This run uses the ASAP7 PDK with modified .lib files. The gates' delay, capacitance and power values were changed, so the results differ from those of the original ASAP7. The other PDK files (.lef, .gds, wire RC) are unchanged.

**config.mk**
```make
export PLATFORM = asap7
export DESIGN_NAME = trade_z_seq
export DESIGN_NICKNAME = d
export VERILOG_FILES = /design/src/rtl/trade_pkg.sv /design/src/rtl/isqrt_seq.sv /design/src/rtl/trade_z_seq.sv
export SDC_FILE = /design/constraint.sdc
export NUM_CORES = 1
export LEC_CHECK = 0
export BC_NLDM_LIB_FILES = /design/modified/asap7sc7p5t_AO_RVT_FF_nldm_211120.lib /design/modified/asap7sc7p5t_INVBUF_RVT_FF_nldm_220122.lib /design/modified/asap7sc7p5t_OA_RVT_FF_nldm_211120.lib /design/modified/asap7sc7p5t_SIMPLE_RVT_FF_nldm_211120.lib /design/modified/asap7sc7p5t_SEQ_RVT_FF_nldm_220123.lib
export BUFFER_PORTS_ARGS = -buffer_cell BUFx2_ASAP7_75t_R
export CORE_MARGIN = 2.5
export CORE_UTILIZATION = 30
export CORNER = BC
export DETAILED_ROUTE_END_ITERATION = 10
export GPL_TIMING_DRIVEN = 0
export REMOVE_ABC_BUFFERS = 1
export SLEW_MARGIN = 20
export SYNTH_ARGS = -nofsm -noshare
export SYNTH_HDL_FRONTEND = slang
export SYNTH_SLANG_ARGS = --single-unit
```
**constraint.sdc**
```tcl
# times in ps, capacitances in fF
create_clock -name clk -period 530 [get_ports clk]
set_input_delay 106 -clock clk [delete_from_list [all_inputs] [get_ports clk]]
set_output_delay 106 -clock clk [all_outputs]
set_load 2 [all_outputs]
```
**src/rtl/trade_pkg.sv**
```systemverilog
// trade_pkg: shared types and timing constants for the Z-score signal stage.
//   state_t        : FSM state encoding (IDLE/SQRT/DIV/DONE), also exported for debug.
//   result_flags_t : decision flags carried with each result.
//   DEF_*          : default widths used by trade_z_seq.
//   SQRT_CYC, DIV_CYC, LATENCY : per-phase cycle counts at the default widths.
package trade_pkg;

  typedef enum logic [1:0] {
    IDLE = 2'd0,
    SQRT = 2'd1,
    DIV  = 2'd2,
    DONE = 2'd3
  } state_t;

  localparam int DEF_DATA_W = 8;
  localparam int DEF_FRAC_W = 8;

  localparam int SQRT_CYC = DEF_DATA_W;
  localparam int DIV_CYC  = DEF_DATA_W + DEF_FRAC_W;
  localparam int LATENCY  = 2 * DEF_DATA_W + DEF_FRAC_W + 2;

  typedef struct packed {
    logic buy;
    logic sell;
    logic clamped;
  } result_flags_t;

  // Accept-edge to out_valid-rise distance for arbitrary widths.
  function automatic int latency_of(input int data_w, input int frac_w);
    return 2 * data_w + frac_w + 2;
  endfunction

endpackage

```
**src/rtl/isqrt_seq.sv**
```systemverilog
// isqrt_seq: bit-serial integer square root, digit-by-digit method.
//   clk, rst : clock, synchronous active-high reset.
//   start    : load din and begin; one result bit is produced per cycle.
//   din      : IN_W-bit radicand.
//   done     : goes high on the edge producing the last root bit and stays
//              high until the next start.
//   root     : floor(sqrt(din)), IN_W/2 bits, valid while done is high.
module isqrt_seq #(
  parameter int IN_W = 16
) (
  input  logic              clk,
  input  logic              rst,
  input  logic              start,
  input  logic [IN_W-1:0]   din,
  output logic              done,
  output logic [IN_W/2-1:0] root
);

  localparam int OUT_W = IN_W / 2;
  localparam int CNT_W = $clog2(OUT_W + 1);

  logic [IN_W-1:0]  x_q;
  logic [OUT_W-1:0] rem_q;
  logic [CNT_W-1:0] cnt_q;
  logic             busy_q;

  logic [OUT_W+1:0] rem_sh;
  logic [OUT_W+1:0] trial;
  logic             ge;
  logic [OUT_W-1:0] rem_nx;

  // Before every iteration the partial remainder fits in OUT_W bits; only the
  // final remainder may be wider and it is never used, so the low OUT_W bits
  // of the modular difference are all that must be kept.
  always_comb begin
    rem_sh = {rem_q, x_q[IN_W-1 -: 2]};
    trial  = {root, 2'b01};
    ge     = (rem_sh >= trial);
    rem_nx = ge ? (rem_sh[OUT_W-1:0] - trial[OUT_W-1:0]) : rem_sh[OUT_W-1:0];
  end

  always_ff @(posedge clk) begin
    if (rst) begin
      x_q    <= '0;
      rem_q  <= '0;
      cnt_q  <= '0;
      busy_q <= 1'b0;
      done   <= 1'b0;
      root   <= '0;
    end else if (start) begin
      x_q    <= din;
      rem_q  <= '0;
      cnt_q  <= '0;
      busy_q <= 1'b1;
      done   <= 1'b0;
      root   <= '0;
    end else if (busy_q) begin
      x_q   <= x_q << 2;
      rem_q <= rem_nx;
      root  <= {root[OUT_W-2:0], ge};
      cnt_q <= cnt_q + 1'b1;
      if (cnt_q == CNT_W'(OUT_W - 1)) begin
        busy_q <= 1'b0;
        done   <= 1'b1;
      end
    end
  end

endmodule

```
**src/rtl/trade_z_seq.sv**
```systemverilog
// trade_z_seq: per-tick Z-score buy/sell signal generator with sequential
// square root and restoring division.
//   clk, rst    : clock, synchronous active-high reset.
//   in_valid/in_ready : input tuple handshake (n_mean, n_sqr_mean, cur_data).
//   out_valid/out_ready : result handshake (buy_signal, sell_signal, z_score,
//                 var_clamped).
//   dbg_state   : current FSM state.
// Handshake rule: a transfer happens on a rising edge where valid and ready
// are both high; a raised valid and its payload stay unchanged until that edge.
// Timing: accept edge, then DATA_W+1 cycles in SQRT (root load + DATA_W bits),
// DATA_W+FRAC_W+1 cycles in DIV (quotient bits + result register), so
// out_valid rises 2*DATA_W+FRAC_W+2 edges after the accept edge.
module trade_z_seq
  import trade_pkg::*;
#(
  parameter int DATA_W   = DEF_DATA_W,
  parameter int FRAC_W   = DEF_FRAC_W,
  parameter int Z_THRESH = 100,
  parameter int COOLDOWN = 0
) (
  input  logic                     clk,
  input  logic                     rst,
  input  logic                     in_valid,
  output logic                     in_ready,
  input  logic [DATA_W-1:0]        n_mean,
  input  logic [2*DATA_W-1:0]      n_sqr_mean,
  input  logic [DATA_W-1:0]        cur_data,
  output logic                     out_valid,
  input  logic                     out_ready,
  output logic                     buy_signal,
  output logic                     sell_signal,
  output logic [DATA_W+FRAC_W-1:0] z_score,
  output logic                     var_clamped,
  output state_t                   dbg_state
);

  localparam int ZW    = DATA_W + FRAC_W;
  localparam int DIV_N = DATA_W + FRAC_W;
  localparam int CNT_W = $clog2(DIV_N + 1);
  localparam int CD_W  = (COOLDOWN > 0) ? $clog2(COOLDOWN + 1) : 1;

  state_t          state_q;
  result_flags_t   res_q;
  logic [CD_W-1:0] cd_q;

  logic [DATA_W-1:0] delta_q;
  logic              below_q;
  logic              above_q;
  logic              clamp_q;

  logic [DATA_W-1:0] div_rem_q;
  logic [ZW-1:0]     div_quo_q;
  logic [DATA_W-1:0] div_sor_q;
  logic [CNT_W-1:0]  cnt_q;

  logic [2*DATA_W-1:0] mean_sq;
  logic                under;
  logic [2*DATA_W-1:0] var_in;
  logic                accept;
  logic                sqrt_done;
  logic [DATA_W-1:0]   sqrt_root;

  logic [DATA_W:0]   rem_sh;
  logic              q_bit;
  logic [DATA_W-1:0] rem_nx;
  logic [ZW-1:0]     z_fin;
  logic              hit;

  assign accept  = in_valid && in_ready;
  assign mean_sq = {{DATA_W{1'b0}}, n_mean} * {{DATA_W{1'b0}}, n_mean};
  assign under   = (n_sqr_mean < mean_sq);
  assign var_in  = under ? '0 : (n_sqr_mean - mean_sq);

  isqrt_seq #(.IN_W(2 * DATA_W)) u_isqrt (
    .clk   (clk),
    .rst   (rst),
    .start (accept),
    .din   (var_in),
    .done  (sqrt_done),
    .root  (sqrt_root)
  );

  // Restoring division step; with sd==0 the step still runs (every bit
  // compares as 1) and the quotient is overridden below.
  always_comb begin
    rem_sh = {div_rem_q, div_quo_q[ZW-1]};
    q_bit  = (rem_sh >= {1'b0, div_sor_q});
    rem_nx = q_bit ? (rem_sh[DATA_W-1:0] - div_sor_q) : rem_sh[DATA_W-1:0];
    z_fin  = (div_sor_q == '0) ? '0 : div_quo_q;
    hit    = (z_fin > ZW'(Z_THRESH));
  end

  always_ff @(posedge clk) begin
    if (rst) begin
      state_q     <= IDLE;
      in_ready    <= 1'b1;
      out_valid   <= 1'b0;
      z_score     <= '0;
      res_q       <= '0;
      cd_q        <= '0;
      delta_q     <= '0;
      below_q     <= 1'b0;
      above_q     <= 1'b0;
      clamp_q     <= 1'b0;
      div_rem_q   <= '0;
      div_quo_q   <= '0;
      div_sor_q   <= '0;
      cnt_q       <= '0;
    end else begin
      case (state_q)
        IDLE: begin
          if (accept) begin
            delta_q  <= (cur_data >= n_mean) ? (cur_data - n_mean) : (n_mean - cur_data);
            below_q  <= (cur_data < n_mean);
            above_q  <= (cur_data > n_mean);
            clamp_q  <= under;
            in_ready <= 1'b0;
            state_q  <= SQRT;
          end
        end
        SQRT: begin
          if (sqrt_done) begin
            div_sor_q <= sqrt_root;
            div_quo_q <= {delta_q, {FRAC_W{1'b0}}};
            div_rem_q <= '0;
            cnt_q     <= '0;
            state_q   <= DIV;
          end
        end
        DIV: begin
          if (cnt_q == CNT_W'(DIV_N)) begin
            z_score       <= z_fin;
            res_q.buy     <= hit && below_q && (cd_q == '0);
            res_q.sell    <= hit && above_q && (cd_q == '0);
            res_q.clamped <= clamp_q;
            out_valid     <= 1'b1;
            state_q       <= DONE;
          end else begin
            div_rem_q <= rem_nx;
            div_quo_q <= {div_quo_q[ZW-2:0], q_bit};
            cnt_q     <= cnt_q + 1'b1;
          end
        end
        DONE: begin
          if (out_ready) begin
            out_valid <= 1'b0;
            in_ready  <= 1'b1;
            state_q   <= IDLE;
            if (cd_q != '0) begin
              cd_q <= cd_q - 1'b1;
            end else if (res_q.buy || res_q.sell) begin
              cd_q <= CD_W'(COOLDOWN);
            end
          end
        end
        default: state_q <= IDLE;
      endcase
    end
  end

  assign buy_signal  = res_q.buy;
  assign sell_signal = res_q.sell;
  assign var_clamped = res_q.clamped;
  assign dbg_state   = state_q;

endmodule
```
**asap7_excerpts/config.mk**
```make
# Some lines of asap7/config.mk
# The design's config.mk overrides what is set with ?=.
export DONT_USE_CELLS          = *x1p*_ASAP7* *xp*_ASAP7*
export DONT_USE_CELLS          += SDF* ICG*
export PLACE_DENSITY ?= 0.60
export MIN_ROUTING_LAYER       ?= M2
export MIN_CLK_ROUTING_LAYER   ?= M4
export MAX_ROUTING_LAYER       ?= M7
```
**asap7_excerpts/tech.lef**
```lef
# Some lines of asap7/lef/asap7_tech_1x_201209.lef
LAYER M1
  TYPE ROUTING ;
  DIRECTION VERTICAL ;
  PITCH 0.036 ;
  WIDTH 0.018 ;
END M1
LAYER M2
  TYPE ROUTING ;
  DIRECTION HORIZONTAL ;
  WIDTH 0.018 ;
  PITCH 0.045 0.036 ;
END M2
LAYER M3
  TYPE ROUTING ;
  DIRECTION VERTICAL ;
  PITCH 0.036 ;
  WIDTH 0.018 ;
END M3
LAYER M4
  TYPE ROUTING ;
  DIRECTION HORIZONTAL ;
  PITCH 0.048 ;
  WIDTH 0.024 ;
END M4
LAYER M5
  TYPE ROUTING ;
  DIRECTION VERTICAL ;
  PITCH 0.048 ;
  WIDTH 0.024 ;
END M5
LAYER M6
  TYPE ROUTING ;
  DIRECTION HORIZONTAL ;
  PITCH 0.064 ;
  WIDTH 0.032 ;
END M6
LAYER M7
  TYPE ROUTING ;
  DIRECTION VERTICAL ;
  PITCH 0.064 ;
  WIDTH 0.032 ;
  TYPE ROUTING ;
  DIRECTION VERTICAL ;
END M7
# Some lines of asap7/lef/asap7sc7p5t_28_R_1x_220121a.lef
SITE asap7sc7p5t
  CLASS CORE ;
  SIZE 0.054 BY 0.270 ;
END asap7sc7p5t
```
**asap7_excerpts/setRC.tcl**
```tcl
# Some lines of asap7/setRC.tcl
# Resistance in kohm and capacitance in fF, per um of wire. Final timing uses extracted values instead.
set_layer_rc -layer M2 -resistance 4.62311E-02 -capacitance 1.84542E-01
set_layer_rc -layer M3 -resistance 3.63251E-02 -capacitance 1.53955E-01
set_layer_rc -layer M4 -resistance 2.03083E-02 -capacitance 1.89434E-01
set_layer_rc -layer M5 -resistance 1.93005E-02 -capacitance 1.71593E-01
set_layer_rc -layer M6 -resistance 1.18619E-02 -capacitance 1.76146E-01
set_layer_rc -layer M7 -resistance 1.25311E-02 -capacitance 1.47030E-01
set_wire_rc -signal -resistance 3.23151E-02 -capacitance 1.73323E-01
set_wire_rc -clock -resistance 5.13971E-02 -capacitance 1.44549E-01
```
**asap7_excerpts/modified/cells.lib**
```liberty
/* modified .lib (not the original values) */
/* An excerpt, not the whole library; the values are the modified ones that the flow read. It holds,
   for a selection of cell families, the type with the most instances after synthesis of run 1. It
   also covers part of the worst setup path after synthesis of run 1. Delay tables are given for
   some arcs of that path, cut to the rows and columns near its slews and loads. Of an arc's
   conditions, only those that set its delay on the path are kept. Further tables are examples, with
   their first few index points only. All files have the units and conditions of the first. Other
   cells, attributes and tables are omitted. */
/* /design/modified/asap7sc7p5t_AO_RVT_FF_nldm_211120.lib (modified) */
library (asap7sc7p5t_AO_RVT_FF_nldm_211120) {
  delay_model : table_lookup;
  capacitive_load_unit (1,ff);
  leakage_power_unit : "1pW";
  time_unit : "1ps";
  voltage_unit : "1V";
  nom_voltage : 0.77;
  lu_table_template (delay_template_7x7_x1) {
    variable_1 : input_net_transition;
    variable_2 : total_output_net_capacitance;
  }
  cell (AO21x1_ASAP7_75t_R) {
    area : 0.08748;
    leakage_power () {
      value : 84.4756;
    }
    pin (Y) {
      direction : output;
      function : "(A1 * A2) + (B)";
    }
    pin (A1) {
      direction : input;
      capacitance : 0.502206;
    }
    pin (A2) {
      direction : input;
      capacitance : 0.51368;
    }
    pin (B) {
      direction : input;
      capacitance : 0.513915;
    }
  }
  cell (AO221x1_ASAP7_75t_R) {
    area : 0.1458;
    pin (Y) {
      direction : output;
      function : "(A1 * A2) + (B1 * B2) + (C)";
      timing () {
        related_pin : "B2";
        timing_sense : positive_unate;
        timing_type : combinational;
        when : "(A1 * !A2 * B1 * !C)";
        cell_fall (delay_template_7x7_x1) {
          index_1 ("5, 10, 20");
          index_2 ("0.72, 1.44, 2.88");
          values ( \
            "18.2211, 20.6119, 24.5688", \
            "19.3464, 21.7401, 25.7029", \
            "22.0846, 24.4653, 28.4142" \
          );
        }
      }
    }
    pin (A1) {
      direction : input;
      capacitance : 0.424762;
    }
    pin (A2) {
      direction : input;
      capacitance : 0.397072;
    }
    pin (B1) {
      direction : input;
      capacitance : 0.462052;
    }
    pin (B2) {
      direction : input;
      capacitance : 0.435445;
    }
    pin (C) {
      direction : input;
      capacitance : 0.432874;
    }
  }
}
/* /design/modified/asap7sc7p5t_INVBUF_RVT_FF_nldm_220122.lib (modified) */
library (asap7sc7p5t_INVBUF_RVT_FF_nldm_211120) {
  lu_table_template (delay_template_7x7_x1) {
    variable_1 : input_net_transition;
    variable_2 : total_output_net_capacitance;
  }
  cell (BUFx2_ASAP7_75t_R) {
    area : 0.0729;
    leakage_power () {
      value : 113.942;
    }
    pin (Y) {
      direction : output;
      function : "A";
    }
    pin (A) {
      direction : input;
      capacitance : 0.623205;
    }
  }
  cell (BUFx3_ASAP7_75t_R) {
    area : 0.08748;
    pin (Y) {
      direction : output;
      function : "A";
      timing () {
        related_pin : "A";
        timing_sense : positive_unate;
        timing_type : combinational;
        cell_fall (delay_template_7x7_x1) {
          index_1 ("5, 10");
          index_2 ("5.76, 11.52");
          values ( \
            "8.58109, 11.0759", \
            "9.41741, 11.9132" \
          );
        }
      }
    }
    pin (A) {
      direction : input;
      capacitance : 0.748994;
    }
  }
  cell (INVx1_ASAP7_75t_R) {
    area : 0.04374;
    leakage_power () {
      value : 47.2935;
    }
    pin (Y) {
      direction : output;
      function : "!A";
      timing () {
        related_pin : "A";
        timing_sense : negative_unate;
        timing_type : combinational;
        cell_rise (delay_template_7x7_x1) {
          index_1 ("5, 10");
          index_2 ("2.88, 5.76");
          values ( \
            "5.57869, 9.43439", \
            "6.41998, 10.2958" \
          );
        }
      }
    }
    pin (A) {
      direction : input;
      capacitance : 0.738413;
    }
  }
}
/* /design/modified/asap7sc7p5t_OA_RVT_FF_nldm_211120.lib (modified) */
library (asap7sc7p5t_OA_RVT_FF_nldm_211120) {
  lu_table_template (delay_template_7x7_x1) {
    variable_1 : input_net_transition;
    variable_2 : total_output_net_capacitance;
  }
  power_lut_template (power_template_7x7_x1) {
    variable_1 : input_transition_time;
    variable_2 : total_output_net_capacitance;
  }
  cell (OA21x2_ASAP7_75t_R) {
    area : 0.10206;
    leakage_power () {
      value : 149.175;
    }
    pin (Y) {
      direction : output;
      function : "(A1 * B) + (A2 * B)";
      timing () {
        related_pin : "A1";
        timing_sense : positive_unate;
        timing_type : combinational;
        cell_rise (delay_template_7x7_x1) {
          index_1 ("5, 10");
          index_2 ("1.44, 2.88");
          values ( \
            "10.8883, 12.65", \
            "11.9057, 13.6678" \
          );
        }
      }
      internal_power () {
        related_pin : "B";
        when : "(!A1 * A2)";
        rise_power (power_template_7x7_x1) {
          index_1 ("5, 10, 20");
          index_2 ("1.44, 2.88");
          values ( \
            "0.229944, 0.240585", \
            "0.223696, 0.233631", \
            "0.218659, 0.225768" \
          );
        }
      }
    }
    pin (A1) {
      direction : input;
      capacitance : 0.618357;
    }
    pin (A2) {
      direction : input;
      capacitance : 0.64849;
    }
    pin (B) {
      direction : input;
      capacitance : 0.636321;
    }
  }
}
/* /design/modified/asap7sc7p5t_SIMPLE_RVT_FF_nldm_211120.lib (modified) */
library (asap7sc7p5t_SIMPLE_RVT_FF_nldm_250407) {
  lu_table_template (delay_template_7x7) {
    variable_1 : input_net_transition;
    variable_2 : total_output_net_capacitance;
  }
  power_lut_template (power_template_7x7) {
    variable_1 : input_transition_time;
    variable_2 : total_output_net_capacitance;
  }
  cell (AND2x2_ASAP7_75t_R) {
    area : 0.08748;
    cell_leakage_power : 87.7339;
    leakage_power () {
      value : 87.7339;
    }
    pin (Y) {
      direction : output;
      function : "(A * B)";
    }
    pin (A) {
      direction : input;
      capacitance : 0.678632;
    }
    pin (B) {
      direction : input;
      capacitance : 0.692413;
    }
  }
  cell (AND2x4_ASAP7_75t_R) {
    area : 0.1458;
    pin (Y) {
      direction : output;
      function : "(A * B)";
      timing () {
        related_pin : "A";
        timing_sense : positive_unate;
        timing_type : combinational;
        cell_fall (delay_template_7x7) {
          index_1 ("10, 20");
          index_2 ("2.88, 5.76");
          values ( \
            "13.0957, 14.9256", \
            "15.8044, 17.6329" \
          );
        }
      }
    }
    pin (A) {
      direction : input;
      capacitance : 1.35395;
    }
    pin (B) {
      direction : input;
      capacitance : 1.30476;
    }
  }
  cell (FAx1_ASAP7_75t_R) {
    area : 0.20412;
    pin (CON) {
      direction : output;
      function : "(!A * !B) + (!A * !CI) + (!B * !CI)";
      timing () {
        related_pin : "B";
        timing_sense : negative_unate;
        timing_type : combinational;
        when : "(!A * CI)";
        cell_rise (delay_template_7x7) {
          index_1 ("5, 10");
          index_2 ("0.72, 1.44, 2.88");
          values ( \
            "8.53626, 10.7264, 14.9894", \
            "9.29944, 11.5182, 15.8136" \
          );
        }
      }
    }
    pin (SN) {
      direction : output;
      function : "(A * B * !CI) + (A * !B * CI) + (!A * B * CI) + (!A * !B * !CI)";
    }
    pin (A) {
      direction : input;
      capacitance : 2.02285;
    }
    pin (B) {
      direction : input;
      capacitance : 2.21956;
    }
    pin (CI) {
      direction : input;
      capacitance : 1.63478;
    }
  }
  cell (MAJx2_ASAP7_75t_R) {
    area : 0.13122;
    cell_leakage_power : 146.945;
    leakage_power () {
      value : 146.945;
    }
    pin (Y) {
      direction : output;
      function : "(A * B) + (A * C) + (B * C)";
    }
    pin (A) {
      direction : input;
      capacitance : 0.653488;
    }
    pin (B) {
      direction : input;
      capacitance : 1.23819;
    }
    pin (C) {
      direction : input;
      capacitance : 1.06629;
    }
  }
  cell (NAND2x1_ASAP7_75t_R) {
    area : 0.08748;
    cell_leakage_power : 129.981;
    leakage_power () {
      value : 129.981;
    }
    pin (Y) {
      direction : output;
      function : "(!A) + (!B)";
      timing () {
        related_pin : "A";
        timing_sense : negative_unate;
        timing_type : combinational;
        cell_rise (delay_template_7x7) {
          index_1 ("10, 20, 40");
          index_2 ("2.88, 5.76, 11.52");
          values ( \
            "13.181, 19.7807, 32.8565", \
            "16.137, 22.7486, 35.86", \
            "21.3965, 28.8014, 41.913" \
          );
        }
      }
    }
    pin (A) {
      direction : input;
      capacitance : 0.981872;
    }
    pin (B) {
      direction : input;
      capacitance : 0.9833;
    }
  }
  cell (NOR2x1_ASAP7_75t_R) {
    area : 0.08748;
    cell_leakage_power : 46.7904;
    leakage_power () {
      value : 46.7904;
    }
    pin (Y) {
      direction : output;
      function : "(!A * !B)";
      timing () {
        related_pin : "A";
        timing_sense : negative_unate;
        timing_type : combinational;
        cell_rise (delay_template_7x7) {
          index_1 ("5, 10");
          index_2 ("0.72, 1.44");
          values ( \
            "4.11866, 5.26536", \
            "4.85846, 6.04176" \
          );
        }
      }
    }
    pin (A) {
      direction : input;
      capacitance : 1.34001;
    }
    pin (B) {
      direction : input;
      capacitance : 1.35815;
    }
  }
  cell (OR3x1_ASAP7_75t_R) {
    area : 0.08748;
    cell_leakage_power : 69.1664;
    leakage_power () {
      value : 69.1664;
    }
    pin (Y) {
      direction : output;
      function : "(A) + (B) + (C)";
      timing () {
        related_pin : "B";
        timing_sense : positive_unate;
        timing_type : combinational;
        cell_fall (delay_template_7x7) {
          index_1 ("5, 10");
          index_2 ("0.72, 1.44, 2.88");
          values ( \
            "14.797, 16.7717, 20.0506", \
            "15.6116, 17.5811, 20.856" \
          );
        }
      }
    }
    pin (A) {
      direction : input;
      capacitance : 0.601399;
    }
    pin (B) {
      direction : input;
      capacitance : 0.564132;
    }
    pin (C) {
      direction : input;
      capacitance : 0.594567;
    }
  }
  cell (XNOR2x2_ASAP7_75t_R) {
    area : 0.16038;
    cell_leakage_power : 219.198;
    leakage_power () {
      value : 219.198;
    }
    pin (Y) {
      direction : output;
      function : "(A * B) + (!A * !B)";
      timing () {
        related_pin : "B";
        timing_sense : negative_unate;
        timing_type : combinational;
        when : "!A";
        cell_fall (delay_template_7x7) {
          index_1 ("5, 10");
          index_2 ("2.88, 5.76");
          values ( \
            "15.2066, 17.5872", \
            "15.8758, 18.2561" \
          );
        }
      }
      internal_power () {
        related_pin : "B";
        rise_power (power_template_7x7) {
          index_1 ("5, 10, 20");
          index_2 ("1.44, 2.88");
          values ( \
            "1.19157, 1.21038", \
            "1.18019, 1.19787", \
            "1.17329, 1.19132" \
          );
        }
      }
    }
    pin (A) {
      direction : input;
      capacitance : 1.02813;
    }
    pin (B) {
      direction : input;
      capacitance : 0.963623;
    }
  }
}
/* /design/modified/asap7sc7p5t_SEQ_RVT_FF_nldm_220123.lib (modified) */
library (asap7sc7p5t_SEQ_RVT_FF_nldm_220123) {
  lu_table_template (delay_template_7x7) {
    variable_1 : input_net_transition;
    variable_2 : total_output_net_capacitance;
  }
  power_lut_template (passive_power_template_7x1) {
    variable_1 : input_transition_time;
  }
  cell (DFFHQNx1_ASAP7_75t_R) {
    area : 0.2916;
    leakage_power () {
      value : 191.386;
    }
    pin (QN) {
      direction : output;
      function : "IQN";
      timing () {
        related_pin : "CLK";
        timing_sense : non_unate;
        timing_type : rising_edge;
        cell_rise (delay_template_7x7) {
          index_1 ("5, 10");
          index_2 ("0.72, 1.44");
          values ( \
            "31.0545, 34.1193", \
            "32.5016, 35.5298" \
          );
        }
      }
    }
    pin (CLK) {
      direction : input;
      capacitance : 0.422828;
      internal_power () {
        when : "(!D * !QN)";
        fall_power (passive_power_template_7x1) {
          index_1 ("5, 10");
          values ( \
            "0.47446, 0.47063" \
          );
        }
      }
    }
    pin (D) {
      direction : input;
      capacitance : 0.503293;
    }
    ff (IQN,IQNN) {
      clocked_on : "CLK";
      next_state : "!D";
    }
  }
}
```
Results with the modified .lib:
---- After elaboration in Yosys (flattened, before gate mapping) ----
Index checks and enable logic that the tools add are counted.
storage, ports and cells
  register bits after elaboration ......... 110
  bits in latches ......................... 0
  RAM bits ................................ 0
  bits in read-only memories .............. 0
  input bits .............................. 36
  output and inout port bits .............. 23
  logic and storage cells ................. 101
  memories ................................ 0
cells by class
  $add $sub $neg .......................... 8
  $mul .................................... 1
  divide/modulo/power cells ............... 0
  magnitude comparators ................... 7
  eq/ne operators ......................... 10
  shift operators ......................... 0
  muxes and demuxes ....................... 31
  bitwise gates (word level) .............. 1
  reduce and logical (&&, ||, !) cells .... 21
operators by type and width
  kind                   count
  $mux W16               6
  $mux W8                5
  $pmux W16 S2           1
  $sub A8 B8 Y8          4
  $gt A16 B7 Y1 const B  1
  $lt A16 B16 Y1         1
  $mul A8 B8 Y16         1
  $pmux W8 S2            1
  $sub A16 B16 Y16       1
  $ge A10 B10 Y1         1
  $mux W5                2
  $pmux W5 S2            1
  $reduce_and A2 Y1      5
  $ge A9 B8 Y1           1
  $reduce_and A3 Y1      3
  $ge A8 B8 Y1           1
  $gt A8 B8 Y1           1
  $logic_not A8 Y1       1
  $lt A8 B8 Y1           1
  $mux W1                8
  $mux W2                4
  $ne A2 B2 Y1 const B   4
  $pmux W2 S4            1
  $reduce_bool A2 Y1     4
  14 further kinds       20

---- Depth between registers and ports, before layout ----
Gate-level depths: netlist of run 1.
  depth after elaboration ................. 5
  depth in mapped cells ................... 30
  mapped depth without buffers ............ 26

---- By module ----
A second synthesis of run 1 with hierarchy kept.
unflattened totals
  cells, all modules ...................... 1115
  area, all modules ....................... 133.917 µm²
modules (own cells, without submodules)
  module       instances  cells each  area an instance (µm²)
  trade_z_seq  1          841         99.713
  isqrt_seq    1          274         34.205

---- Worst setup path before layout of run 1 ----
No wires, ideal clock.
  kind .................................... input-to-reg
  start ................................... in n_mean[4]
  end ..................................... reg u_isqrt.x_q[10]
  arrival ................................. 487.9 ps
  data required time ...................... 516.4 ps
  slack ................................... 28.5 ps
  stages .................................. 30
  buffers on the path ..................... 4
  cell sequence ........................... BUFx3 BUFx2 NAND2x1 FAx1 AND3x1 AO21x1 AO21x1 AO21x1 AO32x1 BUFx2 FAx1 FAx1 INVx1 FAx1 INVx1 MAJx2 OAI21x1 MAJx2 MAJx2 INVx1 FAx1 XNOR2x2 XNOR2x2 AO21x1 AO221x1 AO221x1 AND2x4 BUFx6f OR3x1 AOI221x1
between the ends
  longest elaborated chain between the ends .. 4
ends and longest elaborated chain
  what                                                line                                  text
  from (decl)                                         trade_z_seq.sv:25                     input logic [DATA_W-1:0] n_mean,
  $mul A8 B8 Y16 (*)                                  trade_z_seq.sv:70                     assign mean_sq = {{DATA_W{1'b0}}, n_mean} * {{DATA_W{1'b0}}, n_mean};
  $sub A16 B16 Y16 or $lt A16 B16 Y1 (tied branches)  trade_z_seq.sv:72, trade_z_seq.sv:71
  $mux W16 (*)                                        trade_z_seq.sv:72                     assign var_in = under ? '0 : (n_sqr_mean - mean_sq);
  $mux W16 (*)                                        isqrt_seq.sv:50                       end else if (start) begin
  to (signal assigned)                                isqrt_seq.sv:51                       x_q <= din;
  to (signal assigned)                                isqrt_seq.sv:58                       x_q <= x_q << 2;
  to (decl)                                           isqrt_seq.sv:22                       logic [IN_W-1:0] x_q;
Every way passes the cells marked *; elsewhere a longest branch is shown, timed or not.
A chain may end at the register's enable or synchronous reset.

---- Final worst setup path of run 1 ----
  start ................................... in n_mean[4]
  end ..................................... reg u_isqrt.x_q[14]
Same word-level chain as after synthesis.

---- Use of the excerpt's cells after synthesis of run 1 ----
instances and area
  library cell                   count  area of all instances (µm²)
  INVx1                          122    5.336
  DFFHQNx1                       109    31.784
  AND2x2                         67     5.861
  NAND2x1                        67     5.861
  OA21x2                         60     6.124
  XNOR2x2                        57     9.142
  AO21x1                         56     4.899
  NOR2x1                         55     4.811
  BUFx2                          53     3.864
  OR3x1                          50     4.374
  MAJx2                          38     4.986
  FAx1                           27     5.511
  AO221x1                        17     2.479
  AND2x4                         4      0.583
  BUFx3                          1      0.087
  types not in the excerpt (26)  218    28.066
  total                          1001   123.770

---- Slew, load and delay along the worst setup path after synthesis of run 1 ----
No wires, ideal clock.
launch
  kind .................................... input-to-reg
  arrival at the input port ............... 106.0 ps
arc by arc
  library cell      timing arc  transitions   input slew (ps)  fanout  load (fF)  arc delay (ps)  output arrival (ps)
  BUFx3             A to Y      fall to fall  0.0              8       5.87       7.8             113.8
  BUFx2             A to Y      fall to fall  6.7              10      7.63       11.6            125.3
  NAND2x1           A to Y      fall to rise  11.3             5       5.74       20.1            145.5
  FAx1              B to SN     rise to fall  33.8             4       2.85       35.0            180.5
  AND3x1            C to Y      fall to fall  26.9             1       0.51       13.8            194.2
  AO21x1            B to Y      fall to fall  4.7              1       0.51       13.3            207.5
  AO21x1            A2 to Y     fall to fall  5.8              1       0.51       12.2            219.7
  AO21x1            A2 to Y     fall to fall  5.8              1       0.39       11.9            231.6
  AO32x1            B1 to Y     fall to fall  5.3              1       0.62       18.8            250.4
  BUFx2             A to Y      fall to fall  7.7              1       2.22       8.0             258.4
  FAx1              B to CON    fall to rise  4.6              1       1.63       11.2            269.6
  FAx1              CI to CON   rise to fall  19.4             1       0.74       8.7             278.3
  [... 6 more ...]  --          --            --               --      --         --              --
  MAJx2             C to Y      fall to fall  4.5              5       3.57       13.0            340.8
  INVx1             A to Y      fall to rise  8.0              6       4.74       8.6             349.4
  FAx1              CI to CON   rise to fall  15.2             1       1.03       8.7             358.1
  XNOR2x2           A to Y      fall to rise  12.2             2       1.99       13.0            371.1
  XNOR2x2           B to Y      rise to fall  6.1              4       3.58       15.9            387.0
  AO21x1            A2 to Y     fall to fall  7.8              1       0.43       12.5            399.5
  AO221x1           B2 to Y     fall to fall  5.5              2       1.13       19.7            419.2
  AO221x1           B1 to Y     fall to fall  10.1             2       2.28       23.4            442.6
  AND2x4            A to Y      fall to fall  15.3             4       3.13       14.7            457.3
  BUFx6f            A to Y      fall to fall  6.2              10      5.92       7.2             464.5
  OR3x1             B to Y      fall to fall  4.4              1       0.79       14.9            479.4
  AOI221x1          B1 to Y     fall to rise  7.1              1       0.50       8.5             487.9
at the end point
  arrival ................................. 487.9 ps
  data required time ...................... 516.4 ps
  slack ................................... 28.5 ps

Results with the modified .lib:
==> impl_metrics.csv, run 1 <==
group,metric,value,unit
worst_setup_path,r2r_start,"dbg_state[1]",
global_route,grt_usage,4.32,%
logic_synthesis,synth_seq_cells,109,
logic_synthesis,synth_area_leaders,"DFFHQNx1 (26%), XNOR2x2 (7.4%), OA21x2 (4.9%)",
clock_tree,clk_latency,27,ps
clock_tree,cts_tree,"done",
job,cap_viol_max_count,0,
global_route,grt_util_m2,9.64,%
logic_synthesis,synthDistinctLibCells,41,
power,pwr-share-comb,58.4,%
final_layout,num_antenna_cells,0,
sta,max_slew_margin,35.6,%
sta,drv_slew,0,
logic_synthesis,yosysTopAreaCellShare,25.7,%
worst_setup_path,arrival,507,ps
clock_tree,ctsHoldBuffers,0,
global_route,first_global_vias,7655,
floorplan,die_w,25.3,um
worst_setup_path,crit_slowest_cell,"FAx1",
sta,hold_violations,0,
power,power,964,uW
clock_tree,numCtsBuffers,9,
power,swShare,40.4,%
placed_design,post-dp-hpwl,1760,um
detailed_routing,drtPass1Iterations,4,
logic_synthesis,yosysTopAreaCell,"DFFHQNx1",
final_layout,drive_above_1_share,38.6,%
clock_tree,root_buffer,"BUFx4",
worst_setup_path,critPathRequiredTime,542,ps
clock_tree,clock-sinks,109,
floorplan,initial_utilization,30.6,%
final_layout,final_nets,1075,
worst_setup_path,r2r_cells,7,
worst_setup_path,crit_path_end_kind,"flop",
power,power.share.clock,17.5,%
outcome,run_status,"finished clean",
sta,period_needed,495,ps
worst_setup_path,cp_top_family,"compound AO/OA/AOI/OAI gates",
logic_synthesis,synth_area_per_cell,0.124,um2
floorplan,core-area,405,um2
power,power_leakage,107,nW
worst_setup_path,start_kind,"input port",
worst_hold_path,hold_depth,1,
detailed_routing,vias,8288,
global_route,grt_pass1_wl,3750,um
sta,finalSetupTns,0,ps
global_route,grt_use_m4,1.70,%
power,internal_power,574,uW
clock_tree,cts_resized,0,
worst_setup_path,cp_num_buf_inv,4,
logic_synthesis,async_flop_share,0,%
worst_setup_path,ff2ff_setup_slack,271,ps
detailed_routing,drc,0,
final_layout,n_fill_cell,1902,
clock_tree,cts_setup_buffers,0,
detailed_routing,vias_per_cell,7.11,
logic_synthesis,synth.cell_area,124,um2
sta,rsz0062_at_grt,"no",
logic_synthesis,ys.flop_type,"DFFHQNx1",
power,power.switching,390,uW
global_route,grt_busiest_layer,"M2",
clock_tree,htree_levels,3,
floorplan,die_h,25.3,um
worst_setup_path,path_max_fanout,17,
final_layout,area_growth,4.92,%
sta,fmax,2020,MHz
power,cellPowerDensity,7420,nW/um2
placed_design,place.gp.congestion,0.535,
global_route,grt_start_max_net_pins,61,
floorplan,rows,74,
placed_design,port_buffers,58,
logic_synthesis,synthCells,1001,
detailed_routing,drt-initial-drc-count,262,
placed_design,placed_cell_area,128,um2
worst_setup_path,rr_endpoint,"cnt_q[2]",
logic_synthesis,synth-seq-area-share,25.7,%
power,p_seq_share,24.1,%
worst_hold_path,min_from,"u_isqrt.x_q[12]",
sta,setup_viol,0,
worst_hold_path,hp-class,"flop to flop",
clock_tree,clock_path_buffers,2,
logic_synthesis,netlist_top_cells_count,"INVx1 (122), DFFHQNx1 (109), AND2x2 (67), NAND2x1 (67), OA21x2 (60)",
detailed_routing,drt-total-wl,2330,um
floorplan,die_area,641,um2
global_route,grtUsagem3,8.66,%
detailed_routing,wire_per_inst,2.00,um
sta,skew,2.90,ps
power,ir_drop,2.25,mV
logic_synthesis,ys_warn_count,1,
final_layout,final_cell_area,130,um2
sta,period_share,93.4,%
worst_setup_path,crit_top_cell,"FAx1",
logic_synthesis,synth_most_common_cell,"INVx1",
detailed_routing,drtAntennaViolNets,0,
clock_tree,clk_pin_slew,15,ps
worst_setup_path,cp_slowest_stage_delay,38,ps
global_route,grt-ovfl-total,0,
floorplan,io_pins,59,
worst_setup_path,crit_type,"input port to flop",
worst_hold_path,hold_end,"u_isqrt.x_q[12]",
sta,worst_pin_slew,206,ps
final cells by class:
| class | count | area, um2 | share of cell area, % |
|---|---|---|---|
| clock inverter | 4 | 0.379 | 0.292 |
| sequential | 109 | 31.8 | 24.5 |
| multi-input combinational | 712 | 82.1 | 63.2 |
| timing repair buffer | 58 | 4.23 | 3.26 |
| tap | 148 | 4.32 | 3.32 |
| inverter | 122 | 5.34 | 4.11 |
| clock buffer | 12 | 1.71 | 1.31 |
worst max path at each step:
stage          slack (ps)  startpoint         endpoint  depth (start not counted)
4_1_cts                37   n_mean[4]  u_isqrt.x_q[14]                         27
5_1_grt                21   n_mean[4]  u_isqrt.x_q[14]                         27
3_5_place_dp            5   n_mean[4]  u_isqrt.x_q[13]                         27
3_3_place_gp            5   n_mean[4]  u_isqrt.x_q[13]                         27
2_1_floorplan          53   n_mean[4]  u_isqrt.x_q[13]                         26
6_report               35   n_mean[4]  u_isqrt.x_q[14]                         27
through the flow:
stage	setup slack (ps)	std cells	utilization (%)	hold WS, ps
4_1_cts	37.0	1165	32.1	35.3
2_1_floorplan	53.0	943	-	33.2
6_report	35.2	1165	32.1	34.7
3_3_place_gp	5.20	1149	31.6	34.5
5_1_grt	20.6	1165	32.1	36.9
3_5_place_dp	4.94	1149	31.6	34.6
sequential cells by signal (all words and copies together) (netlist names), 5 cells and up:
name           count
div_quo_q         16
delta_q            8
u_isqrt.x_q       16
div_rem_q          8
cnt_q              5
div_sor_q          8
u_isqrt.rem_q      8
z_score           16
u_isqrt.root       8
cells by family after synthesis:
family	share of synthesized area (%)
adders and majority gates	8.48
AOI/OAI and AO/OA	24.5
DFF	25.7
and+or+nand+nor	23.7
xor gates and xnor gates	9.73
buffers and inverters	7.98
placed cells by master, fill, tap and decap left out, types with 19 or more instances in the layout:
cell type / instances
DFFHQNx1: 109
OR3x1: 50
BUFx2: 58
AOI21x1: 21
NOR2x1: 55
AND2x2: 67
AND3x1: 32
XNOR2x2: 57
AO21x1: 56
FAx1: 27
MAJx2: 38
OA21x2: 60
NAND2x1: 67
OA211x2: 37
OR2x2: 19
INVx1: 122
power by group through the flow:
stage               Sequential (mW)  Combinational (mW)  Clock (mW)
global placement              0.239               0.563           0
finish                        0.232               0.563       0.169
detailed placement            0.239               0.567           0
CTS                           0.233               0.567       0.172
floorplan                     0.237               0.507           0
global route                  0.233               0.591       0.179
routing by layer:
layer  vias up  wire (um)
M7           -          0
M1        3356          -
M5           0         57
M4          32        185
M3         276       1130
M6           0          0
M2        4624        951
(Power assumes the default switching activity.)
==> run 2, diff against run 1 <==
--- a/config.mk
+++ b/config.mk
@@ -12,6 +12,7 @@
 export CORNER = BC
 export DETAILED_ROUTE_END_ITERATION = 10
 export GPL_TIMING_DRIVEN = 0
+export RECOVER_POWER = 100
 export REMOVE_ABC_BUFFERS = 1
 export SLEW_MARGIN = 20
 export SYNTH_ARGS = -nofsm -noshare
Results with the modified .lib:
==> run 2 against run 1 <==
Net effect:
- design area about the same
- sequential share of layout area about the same
- global-route usage unchanged
- sequential power hardly changed
- fmax shrank 0.82%
- first-iteration DRC count down 1.9%
- utilization hardly changed
- clock power about the same
- critical endpoint is now u_isqrt.x_q[10]
==> impl_metrics.csv, run 2 (synthesis gave the netlist of run 1 again) <==
group,metric,value,unit
detailed_routing,m4_length,186,um
global_route,first_global_vias,7655,
sta,setup_viol,0,
power,power,963,uW
outcome,run_status,"finished clean",
sta,finalSetupTns,0,ps
final_layout,num_antenna_cells,0,
floorplan,die_h,25.3,um
detailed_routing,vias,8289,
power,ir_drop,2.25,mV
sta,worst_pin_slew,206,ps
placed_design,numPlacedInstances,1149,
clock_tree,ctsHoldBuffers,0,
worst_setup_path,cp_slowest_stage_delay,38,ps
clock_tree,root_buffer,"BUFx4",
sta,fin_ws,31.1,ps
clock_tree,clock_path_buffers,2,
placed_design,place.gp.congestion,0.535,
floorplan,io_pins,59,
global_route,grt_start_max_net_pins,61,
placed_design,port_buffers,58,
clock_tree,clk_latency,27,ps
clock_tree,cts_tree,"done",
sta,period_needed,499,ps
detailed_routing,drt-total-wl,2330,um
worst_setup_path,arrival,513,ps
global_route,grt_usage,4.32,%
sta,drv_slew,0,
clock_tree,cts_setup_buffers,0,
worst_setup_path,path_max_fanout,17,
placed_design,post-dp-hpwl,1760,um
worst_setup_path,start_kind,"input port",
worst_hold_path,hp-class,"flop to flop",
global_route,grt_pass1_wl,3750,um
sta,hold_violations,0,
clock_tree,clock-sinks,109,
clock_tree,numCtsBuffers,9,
clock_tree,clk_pin_slew,15,ps
global_route,grt-ovfl-total,0,
detailed_routing,drtAntennaViolNets,0,
final_layout,final_cells,1165,
final_layout,layout_common_cells,"INVx1 (122), DFFHQNx1 (109), AND2x2 (68), NAND2x1 (67), OA21x2 (60)",
sta,fmax,2000,MHz
power,cellPowerDensity,7420,nW/um2
worst_setup_path,crit_type,"input port to flop",
final_layout,final_common_cell,"INVx1",
sta,max_slew_margin,35.8,%
final_layout,drive_above_1_share,38.6,%
clock_tree,cts_resized,0,
floorplan,rows,74,
sta,rsz0062_at_grt,"no",
floorplan,core-area,405,um2
detailed_routing,drc,0,
detailed_routing,drtPass1Iterations,4,
worst_setup_path,crit_slowest_cell,"FAx1",
worst_setup_path,critPathRequiredTime,544,ps
detailed_routing,wl_m2,951,um
clock_tree,htree_levels,3,
floorplan,die_area,641,um2
sta,period_share,94.1,%
sta,holdWs,34.7,ps
final_layout,final_nets,1075,
job,cap_viol_max_count,0,
detailed_routing,vias_per_cell,7.12,
power,power_leakage,107,nW
final_layout,n_fill_cell,1902,
detailed_routing,dr_wl_m3,1140,um
placed_design,post-place-ws,4.94,ps
final_layout,area_growth,4.88,%
sta,skew,2.96,ps
floorplan,die_w,25.3,um
detailed_routing,wire_per_inst,2.00,um
final_layout,reg_top3,"div_quo_q (16), u_isqrt.x_q (16), z_score (16)",
floorplan,initial_utilization,30.6,%
worst_setup_path,crit_top_cell,"FAx1",
detailed_routing,drt-initial-drc-count,257,
worst_setup_path,crit_path_end_kind,"flop",
## run 2: changes by cell type in the layout (fill, tap and decap cells not counted)
cell    previous run  this run
AND2x2            67        68
AND2x4             4         3
## run 2: routing by layer
layer / track usage [%] / part of all wire [%] / vias to the layer above
M1: - / - / 3356
M2: 9.64 / 41 / 4625
M3: 8.66 / 49 / 275
M4: 1.70 / 8.0 / 33
M5: 0.916 / 2.4 / 0
M6: 0 / 0 / 0
M7: 0 / 0 / -
## run 2: where the power goes
| part | internal (mW) | switching [mW] |
|---|---|---|
| combinational | 0.287 | 0.275 |
| clock | 0.0685 | 0.101 |
| sequential | 0.218 | 0.0138 |
| total | 0.574 | 0.389 |
## run 2: layout make-up
class,instances,area [um2],area share [%]
sequential,109,31.8,24.5
multi-input combinational,712,82.1,63.2
clock inverter,4,0.379,0.292
timing repair buffer,58,4.23,3.26
clock buffer,12,1.71,1.31
inverter,122,5.34,4.11
tap,148,4.32,3.32
## run 2: worst paths after layout
| kind | startpoint | end | slack [ps] | cells past startpoint |
|---|---|---|---|---|
| hold / removal | u_isqrt.x_q[12] | u_isqrt.x_q[12] | 35 | 1 |
| setup reg to reg | dbg_state[1] | cnt_q[2] | 271 | 7 |
| hold reg to reg | u_isqrt.x_q[12] | u_isqrt.x_q[12] | 35 | 1 |
| setup / recovery | n_mean[4] | u_isqrt.x_q[10] | 31 | 27 |
## run 2: stage by stage
| stage | util (%) | area [um2] |
|---|---|---|
| final | 32.1 | 130 |
| after global routing | 32.1 | 130 |
| after CTS | 32.1 | 130 |
| after detailed placement | 31.6 | 128 |
| after global placement | 31.6 | 128 |
| after floorplan | - | 119 |
## run 2: worst max-delay path, delay by kind of cell
kind	cells	cell delay [ps]
AOI/OAI and AO/OA	9	136
adders and majority gates	8	118
and+or+nand+nor	4	82
buffers and inverters	4	34
xor gates and xnor gates	2	29
==> run 3, diff against run 2 <==
--- a/config.mk
+++ b/config.mk
@@ -10,8 +10,10 @@
 export CORE_MARGIN = 2.5
 export CORE_UTILIZATION = 30
 export CORNER = BC
+export CTS_BUF_LIST = BUFx8_ASAP7_75t_R BUFx16f_ASAP7_75t_R
 export DETAILED_ROUTE_END_ITERATION = 10
 export GPL_TIMING_DRIVEN = 0
+export HOLD_SLACK_MARGIN = 15.0
 export RECOVER_POWER = 100
 export REMOVE_ABC_BUFFERS = 1
 export SLEW_MARGIN = 20
Results with the modified .lib:
==> run 3 against run 2 <==
Net effect:
- combinational power about the same
- clock power increased by 8%
- register-to-register slack lost 2 ps
- utilization up 0.076 points
- sequential power hardly changed
- non-clock buffer count stayed put
- design area up 0.24%
- routed wire length barely moved
- critical endpoint is now u_isqrt.x_q[0]
- clock-buffer cell count is 2 lower
==> impl_metrics.csv, run 3 (synthesis gave the netlist of run 1 again) <==
group,metric,value,unit
worst_hold_path,hold_depth,1,
clock_tree,cts_resized,0,
detailed_routing,drt-initial-drc-count,253,
sta,period_share,94.5,%
detailed_routing,drtPass1Iterations,4,
floorplan,die_area,641,um2
worst_setup_path,arrival,511,ps
final_layout,num_antenna_cells,0,
final_layout,final_nets,1075,
power,power,977,uW
worst_setup_path,r2r_start,"dbg_state[1]",
floorplan,die_h,25.3,um
sta,finalSetupTns,0,ps
final_layout,register_area,31.8,um2
final_layout,final_common_cell,"INVx1",
detailed_routing,vias,8330,
placed_design,place.gp.congestion,0.535,
worst_setup_path,crit_path_end_kind,"flop",
clock_tree,cts_tree,"done",
floorplan,rows,74,
worst_hold_path,hold_end,"u_isqrt.x_q[12]",
sta,rsz0062_at_grt,"no",
clock_tree,clk_pin_slew,15,ps
global_route,grt_usage,4.32,%
final_layout,n_fill_cell,1900,
floorplan,initial_utilization,30.6,%
detailed_routing,wire_per_inst,2.00,um
sta,fmax,2000,MHz
global_route,grt_pass1_wl,3750,um
worst_setup_path,path_max_fanout,17,
final_layout,area_growth,5.12,%
worst_setup_path,r2r_cells,7,
sta,drv_slew,0,
sta,period_needed,501,ps
sta,max_slew_margin,39.5,%
worst_setup_path,critPathRequiredTime,540,ps
clock_tree,clock_path_buffers,2,
floorplan,core-area,405,um2
power,cellPowerDensity,7510,nW/um2
final_layout,multi_input_area,82.1,um2
sta,setup_viol,0,
global_route,grt-ovfl-total,0,
clock_tree,htree_levels,3,
detailed_routing,drc,0,
clock_tree,cts_setup_buffers,0,
worst_hold_path,hp-class,"flop to flop",
global_route,grt_start_max_net_pins,61,
detailed_routing,drt-total-wl,2330,um
outcome,run_status,"finished clean",
power,power_leakage,107,nW
sta,skew,4.08,ps
sta,worst_pin_slew,194,ps
floorplan,io_pins,59,
floorplan,die_w,25.3,um
final_layout,utilization,32.2,%
worst_setup_path,start_kind,"input port",
final_layout,reg_top3,"div_quo_q (16), u_isqrt.x_q (16), z_score (16)",
job,cap_viol_max_count,0,
final_layout,drive_above_1_share,38.6,%
placed_design,post-dp-hpwl,1760,um
detailed_routing,vias_per_cell,7.15,
worst_setup_path,rr_endpoint,"cnt_q[2]",
detailed_routing,drtAntennaViolNets,0,
final_layout,layout_common_cells,"INVx1 (122), DFFHQNx1 (109), AND2x2 (68), NAND2x1 (67), OA21x2 (60)",
power,ir_drop,2.26,mV
sta,hold_violations,0,
clock_tree,numCtsBuffers,9,
global_route,first_global_vias,7662,
worst_setup_path,ff2ff_setup_slack,269,ps
clock_tree,ctsHoldBuffers,0,
placed_design,port_buffers,58,
clock_tree,root_buffer,"BUFx8",
clock_tree,clk_latency,25,ps
clock_tree,clock-sinks,109,
worst_setup_path,crit_type,"input port to flop",
worst_hold_path,min_from,"u_isqrt.x_q[12]",
==> run 3: cell types whose count changed in the layout (fill, tap and decap cells not counted), sizes merged <==
cell / before / now
BUF: 70 / 68
INV: 126 / 128
==> run 3: worst max-delay path by stage <==
stage                   start         endpoint  slack, ps  cells after the start
floorplan           n_mean[4]  u_isqrt.x_q[13]         53                     26
global placement    n_mean[4]  u_isqrt.x_q[13]          5                     27
detailed placement  n_mean[4]  u_isqrt.x_q[13]          5                     27
CTS                 n_mean[4]  u_isqrt.x_q[13]         34                     27
global route        n_mean[4]   u_isqrt.x_q[9]         11                     27
finish              n_mean[4]   u_isqrt.x_q[0]         29                     27
==> run 3: area by class of cell <==
class,instances,area share [%]
inverters,122,4.10
repair buffers,58,3.25
clock buffers,10,1.46
multi-input cells,712,63.1
clock inverters,6,0.381
well taps,148,3.32
flip-flops and latches,109,24.4
==> run 3: routing by layer <==
metal | global-route usage [%] | routed length (um) | up-vias
M5 | 0.953 | 57 | 0
M2 | 9.63 | 952 | 4654
M7 | 0 | 0 | -
M6 | 0 | 0 | 0
M4 | 1.70 | 182 | 35
M3 | 8.66 | 1140 | 285
M1 | - | - | 3356
==> run 3: report_power, final <==
| part | internal, mW | leakage (nW) | switching (mW) |
|---|---|---|---|
| logic | 0.287 | 81.8 | 0.275 |
| clock network | 0.0781 | 2.74 | 0.104 |
| registers | 0.220 | 22.7 | 0.0138 |
==> run 3: worst max-delay path, stage by stage <==
cell,delay [ps]
BUFx2,14
NAND2x1,26
FAx1,38
AND3x1,16
AO21x1,14
AO21x1,13
AO21x1,12
AO32x1,24
FAx1,14
FAx1,9
INVx1,5
FAx1,11
INVx1,5
MAJx2,10
OAI21x1,7
MAJx2,12
MAJx2,14
INVx1,10
FAx1,9
XNOR2x2,13
XNOR2x2,16
AO21x1,13
AO221x1,21
AO221x1,23
AND2x2,22
OR3x1,19
AOI21x1,7
==> run 3: per-stage QoR <==
stage,std cells,hold slack (ps),instance area (um2),setup WS (ps)
final,1165,34.7,130,29.4
after global routing,1165,36.9,130,11.0
after CTS,1165,35.3,130,33.7
after detailed placement,1149,34.6,128,4.94
after global placement,1149,34.5,128,5.20
after floorplan,943,33.2,119,53.0
